<file path="src/rtl/reg_file_pkg.sv">
// rtl/reg_file_pkg.sv - shared types, default sizes and address-width helper for the register file
package reg_file_pkg;

    typedef enum logic {
        ST_IDLE  = 1'b0,
        ST_CLEAR = 1'b1
    } clear_state_e;

    localparam int DEF_WIDTH = 64;
    localparam int DEF_DEPTH = 32;

    function automatic int addr_width(input int depth);
        return (depth < 2) ? 1 : $clog2(depth);
    endfunction

endpackage

</file>
<file path="src/rtl/reg_file_clear_fsm.sv">
// rtl/reg_file_clear_fsm.sv - clear engine: walks every entry once after reset or on request
module reg_file_clear_fsm
    import reg_file_pkg::*;
#(
    parameter int DEPTH = DEF_DEPTH,
    localparam int AW = addr_width(DEPTH)
) (
    input  logic          i_clk,
    input  logic          i_rst,
    input  logic          i_clear_req,
    output logic          o_busy,
    output logic          o_done,
    output logic [AW-1:0] o_clr_addr,
    output logic          o_clr_en
);

    localparam logic [AW-1:0] LAST_IDX = AW'(DEPTH - 1);

    clear_state_e  r_state;
    logic [AW-1:0] r_idx;

    // Reset restarts the sweep from entry 0 even if a clear is already running.
    always_ff @(posedge i_clk) begin
        if (i_rst) begin
            r_state <= ST_CLEAR;
            r_idx   <= '0;
        end else begin
            case (r_state)
                ST_IDLE: begin
                    if (i_clear_req) begin
                        r_state <= ST_CLEAR;
                        r_idx   <= '0;
                    end
                end
                ST_CLEAR: begin
                    if (r_idx == LAST_IDX) begin
                        r_state <= ST_IDLE;
                        r_idx   <= '0;
                    end else begin
                        r_idx <= r_idx + AW'(1);
                    end
                end
                default: begin
                    r_state <= ST_CLEAR;
                    r_idx   <= '0;
                end
            endcase
        end
    end

    assign o_busy     = (r_state == ST_CLEAR);
    assign o_done     = o_busy && (r_idx == LAST_IDX);
    assign o_clr_en   = o_busy;
    assign o_clr_addr = r_idx;

endmodule

</file>
<file path="src/rtl/reg_file_ctl.sv">
// rtl/reg_file_ctl.sv - 2R/1W register file with clear engine; REG_FILE_BYPASS_EN enables write-to-read forwarding
module reg_file_ctl
    import reg_file_pkg::*;
#(
    parameter int WIDTH    = DEF_WIDTH,
    parameter int DEPTH    = DEF_DEPTH,
    parameter int ZERO_REG = 1,
    localparam int AW = addr_width(DEPTH)
) (
    input  logic             CLK,
    input  logic             RST,
    input  logic [AW-1:0]    READ_REG_A,
    input  logic [AW-1:0]    READ_REG_B,
    input  logic [AW-1:0]    WRITE_REG,
    input  logic [WIDTH-1:0] WRITE_DATA,
    input  logic             REG_WRITE_ENABLE,
    input  logic             CLEAR_REQ,
    output logic [WIDTH-1:0] DATA_OUT_A,
    output logic [WIDTH-1:0] DATA_OUT_B,
    output logic             CLEAR_BUSY,
    output logic             CLEAR_DONE
);

    logic [WIDTH-1:0] r_mem [DEPTH];

    logic          w_busy;
    logic          w_done;
    logic [AW-1:0] w_clr_addr;
    logic          w_clr_en;
    logic          w_wr_legal;
    logic          w_zero_a;
    logic          w_zero_b;
    logic [WIDTH-1:0] w_rd_a;
    logic [WIDTH-1:0] w_rd_b;

    reg_file_clear_fsm #(
        .DEPTH (DEPTH)
    ) u_clear_fsm (
        .i_clk       (CLK),
        .i_rst       (RST),
        .i_clear_req (CLEAR_REQ),
        .o_busy      (w_busy),
        .o_done      (w_done),
        .o_clr_addr  (w_clr_addr),
        .o_clr_en    (w_clr_en)
    );

    assign w_wr_legal = REG_WRITE_ENABLE && !w_busy
                        && !((ZERO_REG != 0) && (WRITE_REG == '0));

    always_ff @(posedge CLK) begin
        if (w_clr_en) begin
            r_mem[w_clr_addr] <= '0;
        end else if (w_wr_legal) begin
            r_mem[WRITE_REG] <= WRITE_DATA;
        end
    end

    assign w_zero_a = (ZERO_REG != 0) && (READ_REG_A == '0);
    assign w_zero_b = (ZERO_REG != 0) && (READ_REG_B == '0);

`ifdef REG_FILE_BYPASS_EN
    assign w_rd_a = (w_wr_legal && (WRITE_REG == READ_REG_A)) ? WRITE_DATA : r_mem[READ_REG_A];
    assign w_rd_b = (w_wr_legal && (WRITE_REG == READ_REG_B)) ? WRITE_DATA : r_mem[READ_REG_B];
`else
    assign w_rd_a = r_mem[READ_REG_A];
    assign w_rd_b = r_mem[READ_REG_B];
`endif

    // Busy masking keeps half-cleared contents off the ALU operand buses.
    always_comb begin
        DATA_OUT_A = '0;
        DATA_OUT_B = '0;
        if (!w_busy && !w_zero_a) DATA_OUT_A = w_rd_a;
        if (!w_busy && !w_zero_b) DATA_OUT_B = w_rd_b;
    end

    assign CLEAR_BUSY = w_busy;
    assign CLEAR_DONE = w_done;

endmodule

</file>
<file path="config.mk">
export PLATFORM = ihp-sg13g2
export DESIGN_NAME = reg_file_ctl
export DESIGN_NICKNAME = d
export VERILOG_FILES = /design/src/rtl/reg_file_pkg.sv /design/src/rtl/reg_file_clear_fsm.sv /design/src/rtl/reg_file_ctl.sv
export SDC_FILE = /design/constraint.sdc
export NUM_CORES = 2
export LEC_CHECK = 0
export CAP_MARGIN = 20
export CORE_UTILIZATION = 57
export DETAILED_ROUTE_END_ITERATION = 16
export DONT_BUFFER_PORTS = 1
export PLACE_DENSITY_LB_ADDON = 0.25
export SETUP_SLACK_MARGIN = 0.2
export SLEW_MARGIN = 20
export SYNTH_ARGS = -nofsm -noshare
export SYNTH_HDL_FRONTEND = slang
export SYNTH_SLANG_ARGS = --single-unit
</file>
<file path="constraint.sdc">
create_clock -name CLK -period 2.13 [get_ports CLK]
set_input_delay 0.5325 -clock CLK [delete_from_list [all_inputs] [get_ports CLK]]
set_output_delay 0.5325 -clock CLK [all_outputs]
set_load 0.1 [all_outputs]
</file>
Word-level counts from Yosys, hierarchy flattened
Memory sizes are Yosys's and may differ from the RTL's.
Cells that the tools add are included.
- flip-flop bits (word level): 6
- memory bits (writable): 2048
- input bits: 83
- memories: 1
- output and inout port bits: 130
- reduce and logical (&&, ||, !) cells: 13
- eq/ne operators: 2
- bitwise gates (word level): 1
- multiplexer cells: 16
- add/sub/neg operators: 1
- memory list (name ; words ; width ; rd ports ; clocked after Yosys merged registers in ; wr ports ; line ; RTL):
    r_mem ; 32 ; 64 ; 2 ; 0 ; 1 ; reg_file_ctl.sv:24 ; logic [WIDTH-1:0] r_mem [DEPTH];
- operators with widths (cell ; number):
    $mux W64 ; 3
    $reduce_or A64 Y1 ; 1
    $logic_not A5 Y1 ; 3
    $mux W5 ; 3
    $pmux W5 S2 ; 1
    $mux W1 ; 8
    $add A5 B1 Y5 const B ; 1
    $eq A5 B5 Y1 const B ; 1
    $logic_and A1 B1 Y1 ; 5
    $logic_not A1 Y1 ; 4
    $ne A2 B2 Y1 const B ; 1
    $pmux W1 S2 ; 1
    $not A1 Y1 ; 1

Depth between registers and ports, before layout
- depth in word-level cells: 8
- gate-level depth with buffers: 12
- mapped depth without buffers: 5

Cells and area by module
Synthesis repeated with hierarchy kept, for this count alone.
- cell total of the unflattened synthesis: 7697
- area, all modules: 203427.6 sq um
- modules (own cells, without submodules) (module ; sequential area each (sq um) ; cells each ; area an instance (sq um) ; instances):
    reg_file_ctl ; 100329.1 ; 7659 ; 202828.9 ; 1
    reg_file_clear_fsm ; 293.9 ; 38 ; 598.7 ; 1

Worst setup path before layout
Ideal clock, no wire load.
- path type: input port to output port
- start: input READ_REG_A[0]
- end: output DATA_OUT_A[4]
- slack: -987 ps
- path buffers: 4
- data arrival time: 2585 ps
- stages on the path: 8
- data required time: 1597 ps
- path through: buf_4 buf_8 buf_4 buf_2 mux4_1 mux4_1 nor2b_1 nor4_1
- longest elaborated chain between the ends: 4
- ends and longest elaborated chain (element ; line ; RTL):
    from (decl) ; reg_file_ctl.sv:12 ; input logic [AW-1:0] READ_REG_A,
    parallel branches: the longest is 3 deep, another holds $mem_v2 Z32 W64 ; - ;
    $mux W64 (*) ; reg_file_ctl.sv:74 ; if (!w_busy && !w_zero_a) DATA_OUT_A = w_rd_a;
    to (decl) ; reg_file_ctl.sv:18 ; output logic [WIDTH-1:0] DATA_OUT_A,
Every way passes the cells marked *.

Final worst setup path
- start: input READ_REG_B[0]
- end: output DATA_OUT_B[21]
- longest elaborated chain between the ends: 4
- ends and longest elaborated chain (element ; line ; RTL):
    from (decl) ; reg_file_ctl.sv:13 ; input logic [AW-1:0] READ_REG_B,
    parallel branches: the longest is 3 deep, another holds $mem_v2 Z32 W64 ; - ;
    $mux W64 (*) ; reg_file_ctl.sv:75 ; if (!w_busy && !w_zero_b) DATA_OUT_B = w_rd_b;
    to (decl) ; reg_file_ctl.sv:19 ; output logic [WIDTH-1:0] DATA_OUT_B,
Marked as above.

==> metrics.md <==
| Metric | Value |
|---|---|
| Max_slew headroom | 68.8% |
| Final setup viols | 128 |
| Synth area leader | dfrbpq_1 |
| Power Density | 371 nW/um2 |
| Leakage | 8.94 uW |
| # DRC | 0 |
| Share of layout cells above drive strength 1 | 15.2% |
| Final Core Density | 70.2% |
| End of the worst register-to-register path | r_mem[23][27]$_DFFE_PP_ |
| Chip height | 637 um |
| Highest fanout seen on the critical path | 8 |
| Critical-path cell list | buf_8 > buf_2 > buf_8 > buf_1 > buf_1 > buf_2 > buf_4 > mux4_1 > a221oi_1 > buf_2 > a221oi_1 > buf_4 > buf_16 |
| Switching Fraction | 15.6% |
| Combinational share of power | 5.5% |
| Yosys top cell area share | 48.7% |
| # nets final | 11000 |
| Wire length of the first global-routing pass | 719000 um |
| TritonCTS buffer count | 338 |
| Clock Tree Buf Depth | 4 |
| Root Driver | buf_16 |
| TritonCTS Sinks | 2054 |
| Post-route ant nets | 0 |
| Synth area leaders | dfrbpq_1, mux2_1, mux4_1 |
| Total placed cells including tap cells | 10400 |
| Largest net degree at the start of global routing | 343 |
| Pint | 79000 uW |
| Worst EP arrival | 2660 ps |
| Post-Synthesis Cells | 7808 |
| Worst EP required | 1600 ps |
| Seq pwr share | 56.4% |
| DR WL Metal4 | 22900 um |
| Fmax achieved | 313 MHz |
| WL Metal3 | 240000 um |
| Port bufs | 0 |
| Metal2 WL | 251000 um |
| Crit end category | output pin |
| Initial DRC Count | 5439 |
| Failing checks | max-fanout violations, negative setup slack |
| Least-Margin Pin Slew | 781 ps |
| Pwr Total | 93600 uW |
| Post-synthesis cell type count | 35 |
| # rows | 158 |
| Total net switching power | 14600 uW |
| Final wirelength | 515000 um |
| Peak VDD IR | 23.9 mV |
| Final period util | 150% |
| Seq cells post-synth | 2054 |
| Gp weighted congestion | 0.501 |
| Diodes inserted | 0 |
| I/O pins | 213 |
| DP Wirelength | 363000 um |
| Slowest CP cell | mux4_1 |
| Clock transition at path regs | 20 ps |
| Clock power share | 38.1% |
| Pins Over Slew Limit | 0 |
| WHS Endpoint | u_clear_fsm.o_busy$_SDFF_PP1_ |
| Run status | finished with violations |
| Overflow after GRT | 0 |
| Vias/cell | 7.04 |
| Startpoint types | input pin |
| CTS tree | built |
| H-tree Lvls | 6 |
| Clock Latency Late Sink | 460 ps |
| WP buf/inv | 10 |
| Cell mode on critical path | buf_2 |
| Setup TNS | -102950 ps |
| Unrepaired setup endpoints after global routing | true |
| Hold WS | 175 ps |
| Tapcells | 0 |
| Pre-Repair DR Iteration Count | 5 |
| Most frequent cells in the layout | mux2_1, tiehi, dfrbpq_1, mux4_1, buf_16 |
| Post-synthesis sequential area ratio | 48.7% |
| Hold Crit Start | RST |
| Commonest non-fill, non-tap cell in the layout | mux2_1 |
| Yosys warnings | 1 |
| Routed len/inst | 47.2 um |
| CP delay by family, top | buffers and inverters |
| Worst Setup Slack, final | -1070 ps |
| Final hold violation count | 0 |
| R2R cell count | 9 |
| Post-Syn Area | 207000 um2 |
| Clock skew | 10.4 ps |
| FF-to-FF setup slack | 80 ps |
| Reg2reg start | u_clear_fsm.o_busy$_SDFF_PP1_ |
| Max-fanout violation count | 4 |
| Number of global-route vias before repair | 79100 |
| Critical setup path kind | in2out |
| Hold depth | 2 |
| Min-delay worst type | in2reg |
| Max-cap viol count | 0 |
| Non-filler cells, final | 10900 |
| Largest stage delay, worst path | 240 ps |
| Area growth syn-to-layout | 22.1% |
| Period minus WS final | 3200 ps |
| Die W | 637 um |
| Core box area | 359000 um2 |
| Routed vias | 76700 |
| Area of the die | 406000 um2 |
| Initial Utilization | 57.5% |
| Initial antenna violation count | 1 |
| Synth Area per Inst | 26.5 um2 |
| Total Routing Usage GR | 15.7% |
==> cell type report <==
class / instances / area (um2)
fillers: 14200 / 107000
flip-flops and latches: 2054 / 101000
multi-input cells: 4738 / 92200
repair buffers: 1687 / 28700
clock buffers: 341 / 15500
tie cells: 2054 / 14900
inverters: 30 / 241
clock inverters: 1 / 7.26
==> state kept, by name, indices dropped and copies added (netlist names) <==
register and cells:
u_clear_fsm.o_busy 1, u_clear_fsm.o_clr_addr 5, r_mem 2048
==> kinds of logic (layout without fill, tap and decap cells) <==
| group | after synthesis | after routing | synth area share [%] |
|---|---|---|---|
| multiplexers | 3241 | 3241 | 37.2 |
| other | 1 | 2054 | 0.00351 |
| AND/OR/NAND/NOR | 766 | 766 | 3.33 |
| flip-flops | 2054 | 2054 | 48.7 |
| buffers and inverters | 1015 | 2059 | 6.90 |
| AO/OA/AOI/OAI | 731 | 731 | 3.84 |
==> per-layer routing <==
metal / global-route usage, % / up-vias / share of wire, %
Metal1: - / 36400 / -
Metal3: 26.8 / 2646 / 47
Metal4: 0.820 / 44 / 4.4
Metal5: 0.0398 / - / 0.15
Metal2: 35.9 / 37700 / 49
==> synthesized netlist by cell type <==
cell type / n
inv_1: 28
o21ai_1: 235
inv_2: 2
and3_1: 18
a22oi_1: 91
nand3_1: 59
buf_4: 201
nand2_1: 149
nor2b_2: 1
nand2b_2: 4
nor2_2: 6
nand2b_1: 117
a21o_2: 1
nand3b_1: 16
or3_1: 7
mux4_1: 904
mux2_1: 2337
nor3_1: 34
nor3_2: 12
and2_1: 154
or2_1: 11
tiehi: 1
a21oi_1: 193
nor2b_1: 121
buf_16: 64
nand4_1: 7
a221oi_1: 199
nor2_1: 48
dfrbpq_1: 2054
buf_1: 145
buf_2: 438
a21oi_2: 3
nor4_1: 2
a21o_1: 9
buf_8: 137
==> power groups by stage <==
stage               combinational, uW  clock, uW  sequential, uW
floorplan                        4280          0           53100
detailed placement               4720          0           53200
finish                           5140      35700           52800
CTS                              4950      35400           52800
global placement                 4700          0           53200
global route                     5610      36800           52800
==> how the worst max path moves through the flow <==
stage	startpoint	to	slack, ps	cells past startpoint
final	READ_REG_B[0]	DATA_OUT_B[21]	-1070	13
after global routing	READ_REG_B[1]	DATA_OUT_B[25]	-1970	6
after CTS	READ_REG_A[0]	DATA_OUT_A[38]	-1240	16
after detailed placement	READ_REG_A[0]	DATA_OUT_A[38]	-2910	17
after global placement	READ_REG_A[0]	DATA_OUT_A[38]	-2990	17
after floorplan	READ_REG_B[3]	DATA_OUT_B[30]	-550	10
==> repair_timing <==
action,in CTS,in global routing
resized for setup,425,279
hold buffers,1,0
endpoints found under the hold margin,5,0
setup endpoints to repair,679,1768
setup buffers,37,85
pin swaps,100,144
cloned,0,2
==> stage by stage <==
| stage | setup slack [ps] | cell area [um2] |
|---|---|---|
| after floorplan | -549 | 226000 |
| after global placement | -2990 | 229000 |
| after detailed placement | -2910 | 229000 |
| after CTS | -1240 | 248000 |
| after global routing | -1970 | 252000 |
| final | -1070 | 252000 |
No activity file was read; power rests on OpenSTA's default activity.
